`src/rtl/pipe_pkg.sv`:
```
// Shared pipeline types: fetch FSM encoding and PC constants.
// Used by fetch_ctrl and its stall watchdog.
package pipe_pkg;

  typedef enum logic [1:0] {
    ST_IDLE  = 2'd0,
    ST_RUN   = 2'd1,
    ST_STALL = 2'd2,
    ST_FLUSH = 2'd3
  } fetch_state_e;

  localparam logic [31:0] PC_STEP  = 32'd4;
  localparam logic [31:0] RESET_PC = 32'd0;

  function automatic logic [31:0] pc_inc(
    input logic [31:0] pc
  );
    return pc + PC_STEP;
  endfunction

endpackage

```
`src/rtl/fetch_ctrl_if.sv`:
```
// Fetch-side bus between ID/hazard logic, the PC register
// and the IF/ID register; fetch_ctrl sits on the slave side.
interface fetch_ctrl_if;

  logic        hd_i;
  logic        branch_taken_i;
  logic [31:0] branch_target_i;
  logic        jump_i;
  logic [31:0] jump_target_i;
  logic [31:0] pc_cur_i;
  logic [31:0] pc_next_o;
  logic        pc_hold_o;
  logic        if_id_stall_o;
  logic        if_id_flush_o;

  modport master (
    output hd_i,
    output branch_taken_i,
    output branch_target_i,
    output jump_i,
    output jump_target_i,
    output pc_cur_i,
    input  pc_next_o,
    input  pc_hold_o,
    input  if_id_stall_o,
    input  if_id_flush_o
  );

  modport slave (
    input  hd_i,
    input  branch_taken_i,
    input  branch_target_i,
    input  jump_i,
    input  jump_target_i,
    input  pc_cur_i,
    output pc_next_o,
    output pc_hold_o,
    output if_id_stall_o,
    output if_id_flush_o
  );

endinterface

```
`src/rtl/fetch_stall_wd.sv`:
```
// Stall watchdog: counts consecutive load-use stall cycles and
// raises a sticky timeout once the run reaches STALL_MAX.
module fetch_stall_wd
  import pipe_pkg::*;
#(
  parameter int STALL_MAX = 64
) (
  input  logic clk_i,
  input  logic rst_n_i,
  input  logic active_i,
  input  logic idle_i,
  input  logic hd_i,
  output logic timeout_o
);

  localparam logic [7:0] LAST = 8'(STALL_MAX - 1);

  logic [7:0] cnt_q;
  logic       inc;
  logic       clr;

  assign inc = hd_i && active_i;
  assign clr = !hd_i || idle_i;

  always_ff @(posedge clk_i or negedge rst_n_i) begin
    if (!rst_n_i) begin
      cnt_q <= '0;
    end else if (clr) begin
      cnt_q <= '0;
    end else if (inc && cnt_q != 8'hFF) begin
      cnt_q <= cnt_q + 8'd1;
    end
  end

  always_ff @(posedge clk_i or negedge rst_n_i) begin
    if (!rst_n_i) begin
      timeout_o <= 1'b0;
    end else if (inc && cnt_q == LAST) begin
      timeout_o <= 1'b1;
    end
  end

endmodule

```
`src/rtl/fetch_ctrl.sv`:
```
// Next-PC sequencer: PC+4 / branch / jump select, IF/ID stall+flush.
// FETCH_CTRL_PERF_EN adds stall and redirect cycle counters.
module fetch_ctrl
  import pipe_pkg::*;
#(
  parameter int FLUSH_DEPTH = 1,
  parameter int STALL_MAX   = 64
) (
  input  logic         clk_i,
  input  logic         rst_n_i,
  input  logic         start_i,
  fetch_ctrl_if.slave  fif,
  output logic [1:0]   state_o,
  output logic         stall_timeout_o
`ifdef FETCH_CTRL_PERF_EN
  ,
  output logic [31:0]  perf_stall_o,
  output logic [31:0]  perf_redir_o
`endif
);

  localparam logic [1:0] FLUSH_LOAD = 2'(FLUSH_DEPTH - 1);
  localparam bit MULTI_FLUSH = (FLUSH_DEPTH > 1);

  fetch_state_e state_q;
  fetch_state_e state_d;
  logic [1:0]   flush_cnt_q;
  logic [1:0]   flush_cnt_d;
  logic         redir;

  logic active;
  logic sel_off;
  logic sel_wake;
  logic sel_hd;
  logic sel_br;
  logic sel_jmp;
  logic sel_seq;

  // One-hot decode of the priority list
  assign active   = start_i && state_q != ST_IDLE;
  assign sel_off  = !start_i;
  assign sel_wake = start_i && state_q == ST_IDLE;
  assign sel_hd   = active && fif.hd_i;
  assign sel_br   = active && !fif.hd_i
                 && fif.branch_taken_i;
  assign sel_jmp  = active && !fif.hd_i
                 && !fif.branch_taken_i && fif.jump_i;
  assign sel_seq  = active && !fif.hd_i
                 && !fif.branch_taken_i && !fif.jump_i;

  always_comb begin
    state_d           = ST_IDLE;
    flush_cnt_d       = flush_cnt_q;
    redir             = 1'b0;
    fif.pc_next_o     = fif.pc_cur_i;
    fif.pc_hold_o     = 1'b1;
    fif.if_id_stall_o = 1'b0;
    fif.if_id_flush_o = 1'b0;
    unique case (1'b1)
      sel_off: begin
        state_d = ST_IDLE;
      end
      sel_wake: begin
        state_d = ST_RUN;
      end
      sel_hd: begin
        fif.if_id_stall_o = 1'b1;
        state_d           = ST_STALL;
      end
      sel_br, sel_jmp: begin
        redir             = 1'b1;
        fif.pc_hold_o     = 1'b0;
        fif.if_id_flush_o = 1'b1;
        fif.pc_next_o     = sel_br ? fif.branch_target_i
                                   : fif.jump_target_i;
        flush_cnt_d       = FLUSH_LOAD;
        state_d           = MULTI_FLUSH ? ST_FLUSH
                                        : ST_RUN;
      end
      sel_seq: begin
        fif.pc_hold_o = 1'b0;
        fif.pc_next_o = pc_inc(fif.pc_cur_i);
        state_d       = ST_RUN;
        if (state_q == ST_FLUSH) begin
          fif.if_id_flush_o = 1'b1;
          flush_cnt_d       = flush_cnt_q - 2'd1;
          if (flush_cnt_q > 2'd1) begin
            state_d = ST_FLUSH;
          end
        end
      end
      default: begin
        state_d = ST_IDLE;
      end
    endcase
  end

  always_ff @(posedge clk_i or negedge rst_n_i) begin
    if (!rst_n_i) begin
      state_q     <= ST_IDLE;
      flush_cnt_q <= '0;
    end else begin
      state_q     <= state_d;
      flush_cnt_q <= flush_cnt_d;
    end
  end

  assign state_o = state_q;

  fetch_stall_wd #(
    .STALL_MAX (STALL_MAX)
  ) u_wd (
    .clk_i     (clk_i),
    .rst_n_i   (rst_n_i),
    .active_i  (state_q == ST_RUN
             || state_q == ST_STALL),
    .idle_i    (state_q == ST_IDLE),
    .hd_i      (fif.hd_i),
    .timeout_o (stall_timeout_o)
  );

`ifdef FETCH_CTRL_PERF_EN
  always_ff @(posedge clk_i or negedge rst_n_i) begin
    if (!rst_n_i) begin
      perf_stall_o <= '0;
      perf_redir_o <= '0;
    end else begin
      if (fif.pc_hold_o && start_i) begin
        perf_stall_o <= perf_stall_o + 32'd1;
      end
      if (redir) begin
        perf_redir_o <= perf_redir_o + 32'd1;
      end
    end
  end
`endif

endmodule

```
`src/flat_wrapper.sv`:
```
// flat-port wrapper written by rule: the top's interface ports become plain ports
module fetch_ctrl_flat import pipe_pkg::*;
#(
  parameter int FLUSH_DEPTH = 1,
  parameter int STALL_MAX   = 64
)
  (clk_i, rst_n_i, start_i, state_o, stall_timeout_o, fif_hd_i, fif_branch_taken_i, fif_branch_target_i, fif_jump_i, fif_jump_target_i, fif_pc_cur_i, fif_pc_next_o, fif_pc_hold_o, fif_if_id_stall_o, fif_if_id_flush_o);
  fetch_ctrl_if fif_i ();
  input  logic clk_i;
  input  logic rst_n_i;
  input  logic start_i;
  output logic [1:0] state_o;
  output logic stall_timeout_o;
  input wire logic [$bits(fif_i.hd_i)-1:0] fif_hd_i;
  input wire logic [$bits(fif_i.branch_taken_i)-1:0] fif_branch_taken_i;
  input wire logic [$bits(fif_i.branch_target_i)-1:0] fif_branch_target_i;
  input wire logic [$bits(fif_i.jump_i)-1:0] fif_jump_i;
  input wire logic [$bits(fif_i.jump_target_i)-1:0] fif_jump_target_i;
  input wire logic [$bits(fif_i.pc_cur_i)-1:0] fif_pc_cur_i;
  output wire logic [$bits(fif_i.pc_next_o)-1:0] fif_pc_next_o;
  output wire logic [$bits(fif_i.pc_hold_o)-1:0] fif_pc_hold_o;
  output wire logic [$bits(fif_i.if_id_stall_o)-1:0] fif_if_id_stall_o;
  output wire logic [$bits(fif_i.if_id_flush_o)-1:0] fif_if_id_flush_o;
  assign fif_i.hd_i = fif_hd_i;
  assign fif_i.branch_taken_i = fif_branch_taken_i;
  assign fif_i.branch_target_i = fif_branch_target_i;
  assign fif_i.jump_i = fif_jump_i;
  assign fif_i.jump_target_i = fif_jump_target_i;
  assign fif_i.pc_cur_i = fif_pc_cur_i;
  assign fif_pc_next_o = fif_i.pc_next_o;
  assign fif_pc_hold_o = fif_i.pc_hold_o;
  assign fif_if_id_stall_o = fif_i.if_id_stall_o;
  assign fif_if_id_flush_o = fif_i.if_id_flush_o;
  fetch_ctrl #(.FLUSH_DEPTH(FLUSH_DEPTH), .STALL_MAX(STALL_MAX)) u_core (.clk_i(clk_i), .rst_n_i(rst_n_i), .start_i(start_i), .fif(fif_i), .state_o(state_o), .stall_timeout_o(stall_timeout_o));
endmodule
```
`config.mk`:
```
export PLATFORM = ihp-sg13g2
export DESIGN_NAME = fetch_ctrl_flat
export DESIGN_NICKNAME = d
export VERILOG_FILES = /design/src/rtl/pipe_pkg.sv /design/src/rtl/fetch_ctrl_if.sv /design/src/rtl/fetch_stall_wd.sv /design/src/rtl/fetch_ctrl.sv /design/src/flat_wrapper.sv
export SDC_FILE = /design/constraint.sdc
export NUM_CORES = 1
export LEC_CHECK = 0
export BUFFER_PORTS_ARGS = -buffer_cell sg13g2_buf_4
export CORE_MARGIN = 20
export CORE_UTILIZATION = 38
export CTS_CLUSTER_DIAMETER = 100
export CTS_CLUSTER_SIZE = 6
export DETAILED_ROUTE_END_ITERATION = 12
export GPL_ROUTABILITY_DRIVEN = 0
export HOLD_SLACK_MARGIN = 0.1
export PLACE_DENSITY = 0.68
export SETUP_SLACK_MARGIN = 0.4
export SLEW_MARGIN = 20
export SYNTH_ARGS = -nofsm -noshare
export SYNTH_HDL_FRONTEND = slang
export SYNTH_SLANG_ARGS = --single-unit
```
`constraint.sdc`:
```
create_clock -name clk_i -period 1.6 [get_ports clk_i]
set_input_delay 0.24 -clock clk_i [delete_from_list [all_inputs] [get_ports clk_i]]
set_output_delay 0.24 -clock clk_i [all_outputs]
set_load 0.01 [all_outputs]
```
---- After elaboration in Yosys (flattened, before gate mapping) ----
Cells that the tools add are included.
Widths: inputs -> output; s select.
cells by class
  $add $sub $neg .......................... 3
  reductions and logical operators ........ 24
  mux-type cells .......................... 13
  equal/unequal tests ..................... 6
  magnitude comparators ................... 1
operators with widths
  kind                   number
  $pmux 32 s2            1
  $add 32x3->32 const B  1
  $mux 32                1
  $mux 8                 2
  $logic_and 1x1->1      11
  $add 8x1->8 const B    1
  $eq 8x6->1 const B     1
  $ne 8x8->1 const B     1
  $mux 2                 3
  $pmux 2 s3             1
  $reduce_bool 2->1      3
  $reduce_or 3->1        2
  $eq 2x2->1 const B     2
  $pmux 2 s2             1
  $logic_not 1->1        3
  $mux 1                 3
  $eq 2x1->1 const B     1
  $gt 2x1->1 const B     1
  $logic_not 2->1        1
  $logic_or 1x1->1       2
  $ne 2x2->1 const B     1
  $pmux 1 s2             1
  $reduce_and 2->1       1
  $reduce_or 2->1        1
  $sub 2x1->2 const B    1
storage, ports and cells
  bits of input ports ..................... 102
  register bits ........................... 13
  output and inout port bits .............. 38
  word-level logic and storage cells ...... 51

---- Logic depth before layout (Yosys ltp) ----
Gate-level depths: netlist of run 1.
  word-level depth ........................ 8
  depth in mapped cells ................... 7

---- Modules after synthesis ----
A second synthesis of run 1 with hierarchy kept.
unflattened totals
  cells, all modules ...................... 345
  area total of the unflattened synthesis .. 3836.6 sq um
modules (own cells, without submodules)
  module          cells an instance  area an instance (sq um)  sequential area each (sq um)  times used
  fetch_ctrl      296                3003.8                    196.0                         1
  fetch_stall_wd  49                 832.8                     440.9                         1

---- Worst setup path before layout of run 1 ----
OpenSTA, ideal clock, no wires.
  kind .................................... input to output
  from .................................... input port fif_pc_cur_i[2]
  to ...................................... output port fif_pc_next_o[31]
  slack ................................... 0.116 ns
  data required time ...................... 1.360 ns
  buffers on the path ..................... 1
  stages .................................. 6
  arrival time ............................ 1.244 ns
  path through ............................ nand4_1 -> buf_4 -> nor4_2 -> nand4_1 -> or4_1 -> nand4_1
between the ends
  longest elaborated chain between the ends .. 2
RTL lines
  what           RTL line            text
  from (decl)    flat_wrapper.sv:19  input wire logic [$bits(fif_i.pc_cur_i)-1:0] fif_pc_cur_i;
  $add 32x3->32  pipe_pkg.sv:18      return pc + PC_STEP;
  $pmux 32 s2    fetch_ctrl.sv:59    unique case (1'b1)
  to (decl)      flat_wrapper.sv:20  output wire logic [$bits(fif_i.pc_next_o)-1:0] fif_pc_next_o;
No other way between the ends.

---- Worst setup path after layout of run 1 ----
  from .................................... input port fif_pc_cur_i[12]
  to ...................................... output port fif_pc_next_o[27]
The elaborated chain is that of the path after synthesis.

==> results of run 1 <==
==> repair_timing <==
item | in CTS | in global routing
cloned | 0 | 0
setup buffers | 31 | 18
gates resized for setup | 53 | 35
endpoints found under the setup margin | 34 | 35
pin swaps | 35 | 35
==> kinds of logic after synthesis <==
logic type / after synthesis
compound gates: 102
xor+xnor: 7
buf+inv: 42
flops: 13
mux: 3
simple gates: 175
==> through the flow <==
step                worst slack, ns  util, %  total power, µW
finish                     0.001754    77.48             1186
global route               -0.08937    77.48             1235
CTS                         0.05482    72.37             1133
detailed placement        -0.004438    64.58            937.0
global placement           0.002471    64.58            930.2
floorplan                    0.1890        -            632.4
==> flip-flops by register name (all words and copies together), names as in the netlist <==
register	flops
u_core.u_wd.cnt_q	8
u_core.u_wd.timeout_o	1
u_core.flush_cnt_q	2
u_core.state_o	2
==> final timing paths <==
kind | startpoint | slack, ns | cells past startpoint | to
setup / recovery | fif_pc_cur_i[12] | 0.002 | 10 | fif_pc_next_o[27]
hold / removal | start_i | 0.22 | 2 | u_core.state_o[0]
setup reg to reg | u_core.state_o[0] | 0.56 | 6 | u_core.u_wd.cnt_q[7]
hold reg to reg | u_core.u_wd.timeout_o | 0.34 | 1 | u_core.u_wd.timeout_o
max in group asynchronous | rst_n_i | 1.02 | 2 | u_core.u_wd.cnt_q[7]
min in group asynchronous | rst_n_i | 0.27 | 1 | u_core.u_wd.cnt_q[2]
==> cell usage after synthesis, drive strengths merged (14+ instances only) <==
library cell  number
o21ai             41
buf               24
and2              14
a21oi             21
nand3             30
nand2             14
a22oi             31
inv               18
nand4             16
nand2b            19
nor2              36
==> per-layer routing <==
| metal | global-route usage [%] | share of wire [%] |
|---|---|---|
| Metal5 | 0 | 0.27 |
| Metal4 | 0.3367 | 4.1 |
| Metal3 | 15.07 | 43 |
| Metal2 | 25.66 | 52 |
==> cell type report <==
cell class              instances  area share [%]
clock buffers                   3          0.6015
clock inverters                 1         0.07519
inverters                      18           1.378
multi-input cells             287           40.53
flip-flops and latches         13           8.847
repair buffers                243           48.57
==> worst max-delay path, delay by kind of cell <==
kind	cells	cell delay [ns]
buffers and inverters	5	0.53
multiplexers	1	0.14
AND/OR/NAND/NOR	4	0.44
==> where the power goes <==
part	switching (µW)	internal, µW
clock network	67.3	71.0
logic	237	354
registers	4.94	452
==> flow_metrics.tcl, run 1 <==
set metrics [dict create \
    grt_pass1_vias 3157 \
    final_common_cell "buf_4" \
    worst_setup_path_start_kind "input port" \
    first_pass_iters 4 \
    cts_tree "done" \
    ant_nets 0 \
    synth_comb_area_leader "simple AND/OR/NAND/NOR gates" \
    die_w_um 139.1 \
    layout_common_cells "131 x buf_4, 61 x buf_1, 41 x o21ai_1, 31 x nor2_1, 31 x a22oi_1" \
    place_hpwl_mm 12.13 \
    yosysSeqAreaShare_pct 17.06 \
    synth_area_um2 3734 \
    status "finished, final reports clean" \
    synthTopCellsByArea "dfrbpq_1 17%, o21ai_1 10%, a22oi_1 9.0%" \
    max-slew-margin-rel_pct 90.42 \
    synthFlopType "dfrbpq_1" \
    root_buffer "buf_4" \
    fin_crit_sh_pct 99.89 \
    tightest_slew_ns 0.2402 \
    finalSetupViolations 0 \
    yosys.area_share.simple_pct 43.84 \
    slew_violations 0 \
    via_per_inst 6.034 \
    placed_cells 512 \
    peakVddDrop_v 0.002798 \
    multi_input_area_um2 2934 \
    grt_overflow 0 \
    slowest_delay_ns 0.14 \
    metal2_length_mm 8.122 \
    die_h_um 139.1 \
    avgSynthCellArea_um2 10.92 \
    drv_fanout 0 \
    clock_path_buffers 2 \
    final_hold_viol_count 0 \
    cts_hold_buf 0 \
    vias 3409 \
    core_um2 9344 \
    routedWlPerCell_um 27.45 \
    fin_cells 565 \
    cp-end-kind "output port" \
    period_minus_slack_ns 1.598 \
    ff_latch_area_um2 640.5 \
    grt_max_degree 9 \
    initial_core_util_pct 39.96 \
    tns_ns 0 \
    netlist.area_leader.share_pct 17.06 \
    synthCells 342 \
    worstPathArrival_ns 1.36 \
    worstSkewPairLatency_ns 0.17 \
    synth_mux_area_share_pct 1.458 \
    pin_count 140 \
    dr.first_iter.drc_count 229 \
    clock_sinks 13 \
    antenna_found_initial 0 \
    timing.hold.ws_ns 0.2202 \
    fmax_ghz 0.6257 \
    path_class "input port to output port" \
    power.density_nw_per_um2 163.8 \
    taps 0 \
    final_cell_area_um2 7239 \
    route.metal4.wl_um 639 \
    dr_wl_metal3_mm 6.704 \
    portBuffers 139 \
    yosysTopAreaCell "dfrbpq_1" \
    hold_path.class "input port to flop" \
    cp_cell_sequence "buf_16 -> nand4_1 -> buf_4 -> nor4_2 -> buf_2 -> nand4_1 -> buf_2 -> mux2_1 -> nand3_1 -> buf_4" \
    p_leak_uw 0.2051 \
    finClkSkew_ns 0.0001718 \
    worst_ep_required_time_ns 1.36 \
    max-cap-violations 0 \
    die_area_um2 19360 \
    grt_pass1_wl_mm 22.03 \
    fillerInstances 420 \
    ys_ff_latch 13 \
    cts.clk_slew.worst_paths_ns 0.05 \
    synth-compound-area-share_pct 27.43 \
    synth_cell_types 28 \
    crit_fanout 5 \
    area_delta_synth_final_pct 93.88 \
    placed_cell_area_um2 6035 \
    routed_wirelength_mm 15.51 \
    drive_gt1_share_pct 37.35 \
    slowest_stage "buf_2" \
    antenna_cells 0 \
    synth_nets 444 \
    rsz0062_at_grt "yes" \
    grt_use_total_pct 9.924 \
    cts_made_buffers 3 \
    post_synth_xor_area_fraction_pct 2.722 \
    finalNetCount 668 \
    ys_warn_count 1 \
    drc 0 \
    rows 25 \
    h-tree-depth 1 \
]
No activity file was read; power rests on OpenSTA's default activity.
==> run 2: changes to the inputs <==
--- a/config.mk
+++ b/config.mk
@@ -6,6 +6,7 @@
 export NUM_CORES = 1
 export LEC_CHECK = 0
 export BUFFER_PORTS_ARGS = -buffer_cell sg13g2_buf_4
+export CORE_ASPECT_RATIO = 0.8
 export CORE_MARGIN = 20
 export CORE_UTILIZATION = 38
 export CTS_CLUSTER_DIAMETER = 100
==> flow_metrics.tcl, run 2 (synthesis gave the netlist of run 1 again) <==
set metrics [dict create \
    status "finished, final reports clean" \
    grt_pass1_vias 3317 \
    vias 3550 \
    core_um2 9181 \
    cts_tree "done" \
    crit_fanout 4 \
    h-tree-depth 1 \
    max-slew-margin-rel_pct 89.69 \
    placed_cell_area_um2 6142 \
    min_path_cells 2 \
    largest_reg_flops 8 \
    cts_hold_buf 0 \
    period_minus_slack_ns 1.576 \
    cp-end-kind "output port" \
    drv_fanout 0 \
    finalSetupViolations 0 \
    drive_gt1_share_pct 37.54 \
    worstPathArrival_ns 1.34 \
    rows 22 \
    pin_count 140 \
    drc 0 \
    initial_core_util_pct 40.67 \
    routedWlPerCell_um 27.92 \
    fin_cells 562 \
    finClkSkew_ns 0.004203 \
    final_common_cell "buf_4" \
    p_leak_uw 0.1975 \
    taps 0 \
    dr.first_iter.drc_count 235 \
    cts.clk_slew.worst_paths_ns 0.04 \
    area_delta_synth_final_pct 96.36 \
    tightest_slew_ns 0.2584 \
    hp-start "start_i" \
    r2r-end "u_core.u_wd.timeout_o" \
    r2r_start "u_core.state_o[0]" \
    via_per_inst 6.317 \
    layout_common_cells "134 x buf_4, 53 x buf_1, 41 x o21ai_1, 31 x nor2_1, 31 x a22oi_1" \
    routed_wirelength_mm 15.69 \
    holdPathEnd "u_core.state_o[0]" \
    power.density_nw_per_um2 162.3 \
    antenna_cells 0 \
    path_class "input port to output port" \
    die_h_um 128.7 \
    clock_path_buffers 2 \
    grt_overflow 0 \
    die_area_um2 19410 \
    grt_use_total_pct 10.17 \
    place_hpwl_mm 12.24 \
    fmax_ghz 0.6347 \
    final_hold_viol_count 0 \
    final_cell_area_um2 7332 \
    finalNetCount 665 \
    rsz0062_at_grt "yes" \
    worst_ep_required_time_ns 1.36 \
    ff2ff_path_depth 6 \
    worstSkewPairLatency_ns 0.17 \
    grt_pass1_wl_mm 22.53 \
    worst_setup_path_start_kind "input port" \
    reg2reg_setup_slack_ns 0.56 \
    die_w_um 150.8 \
    ant_nets 0 \
    slew_violations 0 \
    placed_cells 521 \
    peakVddDrop_v 0.002265 \
    grt_max_degree 9 \
    portBuffers 139 \
    tns_ns 0 \
    fin_crit_sh_pct 98.47 \
    regMostFlops "u_core.u_wd.cnt_q" \
    root_buffer "buf_4" \
    max-cap-violations 0 \
    cts_made_buffers 3 \
    hold_path.class "input port to flop" \
    first_pass_iters 4 \
    antenna_found_initial 0 \
    clock_sinks 13 \
]
[run 2: cell count changes in the layout (fill, tap and decap cells not counted), moves of 2 or more]
cell	change
nor3_2	-2
a21oi_2	-4
buf_16	-2
buf_1	-8
a21oi_1	+4
buf_2	-7
buf_8	+11
nor3_1	+2
buf_4	+3
[run 2: report_power, final]
part	internal, µW	switching [µW]	total (µW)
logic	355	238	593
registers	452	6.09	458
clock network	71.0	67.5	139
total	878	312	1190
[run 2: worst max-delay path, stage by stage]
cell and delay [ns]:
buf_16 0.05, nand4_1 0.11, buf_4 0.10, nor4_2 0.11, buf_4 0.15, nand4_1 0.11
buf_2 0.11, or4_1 0.17, nand4_1 0.06, buf_4 0.11
[run 2: layout make-up]
class	count	area, µm²
clock buffers	3	43.55
clock inverters	1	5.443
fillers	391	1849
inverters	18	127.0
multi-input cells	287	2908
flip-flops and latches	13	640.5
repair buffers	240	3607
[run 2: repair_timing]
item	in CTS	in global routing
pin swaps	38	42
gates resized for setup	61	40
setup buffers	24	13
endpoints found under the setup margin	34	34
[run 2: worst max path at each step]
stage | start | to | slack (ns) | cells after the start
after floorplan | fif_pc_cur_i[2] | fif_pc_next_o[27] | 0.19 | 6
after global placement | fif_pc_cur_i[14] | fif_pc_next_o[31] | -0.06 | 8
after detailed placement | fif_pc_cur_i[14] | fif_pc_next_o[31] | -0.06 | 8
after CTS | fif_pc_cur_i[5] | fif_pc_next_o[22] | 0.03 | 11
after global routing | fif_pc_cur_i[2] | fif_pc_next_o[21] | -0.05 | 11
final | fif_pc_cur_i[9] | fif_pc_next_o[31] | 0.02 | 10
[run 2: per-stage QoR]
| stage | utilization, % | setup slack [ns] | power (µW) | hold WS [ns] |
|---|---|---|---|---|
| final | 79.86 | 0.02449 | 1190 | 0.2273 |
| after global routing | 79.86 | -0.05365 | 1240 | 0.2177 |
| after CTS | 74.05 | 0.03423 | 1135 | 0.2216 |
| after detailed placement | 66.90 | -0.06385 | 946.2 | 0.3049 |
| after global placement | 66.90 | -0.06108 | 939.5 | 0.3011 |
| after floorplan | - | 0.1890 | 632.4 | 0.2911 |
[run 2: routing by layer]
layer   share of wire, %  vias up  track usage [%]  routed length (µm)
Metal4               7.1        2           0.4843                1115
Metal3                40      164            14.48                6290
Metal2                53     1671            27.34                8278
Metal5             0.032        -                0                   5
Metal1                 -     1713                -                   -
==> run 3: changes to the inputs <==
--- a/config.mk
+++ b/config.mk
@@ -5,6 +5,7 @@
 export SDC_FILE = /design/constraint.sdc
 export NUM_CORES = 1
 export LEC_CHECK = 0
+export ABC_CLOCK_PERIOD_IN_PS = 1600
 export BUFFER_PORTS_ARGS = -buffer_cell sg13g2_buf_4
 export CORE_ASPECT_RATIO = 0.8
 export CORE_MARGIN = 20
@@ -15,8 +16,10 @@
 export GPL_ROUTABILITY_DRIVEN = 0
 export HOLD_SLACK_MARGIN = 0.1
 export PLACE_DENSITY = 0.68
+export REMOVE_ABC_BUFFERS = 1
 export SETUP_SLACK_MARGIN = 0.4
 export SLEW_MARGIN = 20
 export SYNTH_ARGS = -nofsm -noshare
 export SYNTH_HDL_FRONTEND = slang
+export SYNTH_HIERARCHICAL = 1
 export SYNTH_SLANG_ARGS = --single-unit
==> flow_metrics.tcl, run 3 <==
set metrics [dict create \
    finalSetupViolations 0 \
    area_delta_synth_final_pct 85.34 \
    worstSkewPairLatency_ns 0.17 \
    die_w_um 152.4 \
    yosysTopAreaCell "dfrbpq_1" \
    crit_fanout 6 \
    final_common_cell "buf_4" \
    root_buffer "buf_4" \
    fin_crit_sh_pct 94.86 \
    synth_area_um2 3837 \
    grt_max_degree 9 \
    cp_top_family "buffers and inverters" \
    swShare_pct 25.88 \
    drive_gt1_share_pct 36.38 \
    routedWlPerCell_um 27.77 \
    finClkSkew_ns 0.001518 \
    peakVddDrop_v 0.003811 \
    fillerInstances 481 \
    fin_cells 558 \
    placed_cells 512 \
    synth_commonest_cells "45 x a21oi_1, 41 x o21ai_1, 24 x nor2_1" \
    status "finished, final reports clean" \
    finalWorstSetupSlack_ns 0.08230 \
    via_per_inst 6.199 \
    top_layer "Metal4" \
    die_h_um 129.9 \
    tightest_slew_ns 0.2234 \
    worst_ep_required_time_ns 1.36 \
    slew_violations 0 \
    largest_reg_flops 8 \
    cts_made_buffers 3 \
    path_class "input port to output port" \
    p_sw_uw 309.7 \
    pin_count 140 \
    cts_hold_buf 0 \
    synth_cell_types 34 \
    p_leak_uw 0.2316 \
    comb_power_share_pct 48.6 \
    core_um2 9723 \
    grt_use_total_pct 10.21 \
    ys_ff_latch 13 \
    die_area_um2 19790 \
    initial_core_util_pct 39.47 \
    cp_cell_sequence "buf_8 -> nand4_1 -> buf_4 -> buf_1 -> buf_8 -> or2_2 -> nor4_2 -> a221oi_1 -> o21ai_1 -> buf_4" \
    cts_tree "done" \
    slowest_delay_ns 0.15 \
    dr_wl_metal3_mm 6.250 \
    intPower_uw 886.8 \
    tns_ns 0 \
    rsz0062_at_grt "yes" \
    synthTopCellsByArea "dfrbpq_1 17%, a21oi_1 11%, o21ai_1 9.7%" \
    fmax_ghz 0.6589 \
    clock_path_buffers 2 \
    layout_common_cells "128 x buf_4, 55 x buf_1, 41 x o21ai_1, 41 x a21oi_1" \
    taps 0 \
    antenna_found_initial 0 \
    metal2_length_mm 8.452 \
    vias 3459 \
    hold_path.class "input port to flop" \
    clock_sinks 13 \
    period_minus_slack_ns 1.518 \
    first_pass_iters 5 \
    avgSynthCellArea_um2 11.12 \
    cp-end-kind "output port" \
    power_uw 1197 \
    path_buf_inv 5 \
    final_cell_area_um2 7112 \
    regMostFlops "u_core/u_wd/cnt_q" \
    clkPwrFrac_pct 11.6 \
    ys_warn_count 5 \
    grt_overflow 0 \
    netlist.area_leader.share_pct 16.60 \
    worst_setup_path_start_kind "input port" \
    cts.clk_slew.worst_paths_ns 0.05 \
    max-cap-violations 0 \
    antenna_cells 0 \
    rows 23 \
    synthCells 345 \
    drc 0 \
    placed_cell_area_um2 6071 \
    yosysMostFrequentCell "a21oi_1" \
    yosysSeqAreaShare_pct 16.60 \
    drv_fanout 0 \
    portBuffers 139 \
    ant_nets 0 \
    finalNetCount 661 \
    dp_slack_ns 0.004129 \
    dr.first_iter.drc_count 166 \
    grt_pass1_wl_mm 23.69 \
    route.metal4.wl_um 790 \
    final_hold_viol_count 0 \
    slowest_stage "or2_2" \
    place_hpwl_mm 12.41 \
    routed_wirelength_mm 15.49 \
    seqPwrFrac_pct 39.8 \
    grt_pass1_vias 3437 \
    power.density_nw_per_um2 168.3 \
    max-slew-margin-rel_pct 91.09 \
    worstPathArrival_ns 1.28 \
    h-tree-depth 1 \
    synthFlopType "dfrbpq_1" \
]
## run 3: cell types whose count changed after synthesis, sizes merged, moves of 6 or more
cell	before	now
nand3	30	20
a21o	3	12
and4	2	8
nor2	36	24
a21oi	21	45
or4	9	3
a22oi	31	23
## run 3: kinds of logic (layout without fill, tap and decap cells)
family | after synthesis | in the layout | synth area share (%)
compound gates | 128 | 128 | 33.46
xor+xnor | 2 | 2 | 0.7567
buf+inv | 43 | 256 | 7.898
flops | 13 | 13 | 16.60
mux | 5 | 5 | 2.365
simple gates | 154 | 154 | 38.92
## run 3: final timing paths
kind	depth (start not counted)	endpoint	slack, ns	startpoint
worst max-delay path	10	fif_pc_next_o[9]	0.08	fif_pc_cur_i[2]
worst min-delay path	2	u_core/state_o[0]	0.21	start_i
worst max register to register	5	u_core/u_wd/cnt_q[6]	0.47	u_core/state_o[0]
worst min register to register	1	u_core/u_wd/timeout_o	0.29	u_core/u_wd/timeout_o
max in group asynchronous	2	u_core/u_wd/cnt_q[0]	1.07	rst_n_i
min in group asynchronous	1	u_core/u_wd/cnt_q[7]	0.27	rst_n_i
## run 3: through the flow
stage	hold WS [ns]	util (%)
after floorplan	0.2898	-
after global placement	0.2795	62.44
after detailed placement	0.2780	62.44
after CTS	0.2108	70.52
after global routing	0.2064	73.15
final	0.2131	73.15
## run 3: power groups by stage
| stage | Sequential [µW] | Clock (µW) | Combinational (µW) |
|---|---|---|---|
| floorplan | 482 | 0 | 161 |
| global placement | 482 | 0 | 476 |
| detailed placement | 482 | 0 | 480 |
| CTS | 476 | 143 | 555 |
| global route | 478 | 153 | 623 |
| finish | 477 | 138 | 582 |
## run 3: area by class of cell
type | instances | area [µm²] | share of cell area, %
clock inverters | 1 | 5.443 | 0.07653
multi-input cells | 289 | 2967 | 41.71
repair buffers | 233 | 3355 | 47.17
inverters | 19 | 105.2 | 1.480
clock buffers | 3 | 43.55 | 0.6122
flip-flops and latches | 13 | 636.9 | 8.954
## run 3: repair_timing
action / in CTS / in global routing
gates resized for setup: 65 / 18
setup endpoints to repair: 37 / 36
setup buffers: 29 / 13
endpoints found under the hold margin: 0 / 0
pin swaps: 50 / 28
## run 3: metal layers
layer | GRT usage, % | vias up
Metal1 | - | 1728
Metal2 | 27.27 | 1607
Metal3 | 14.92 | 124
Metal4 | 0.1606 | 0
Metal5 | 0 | -
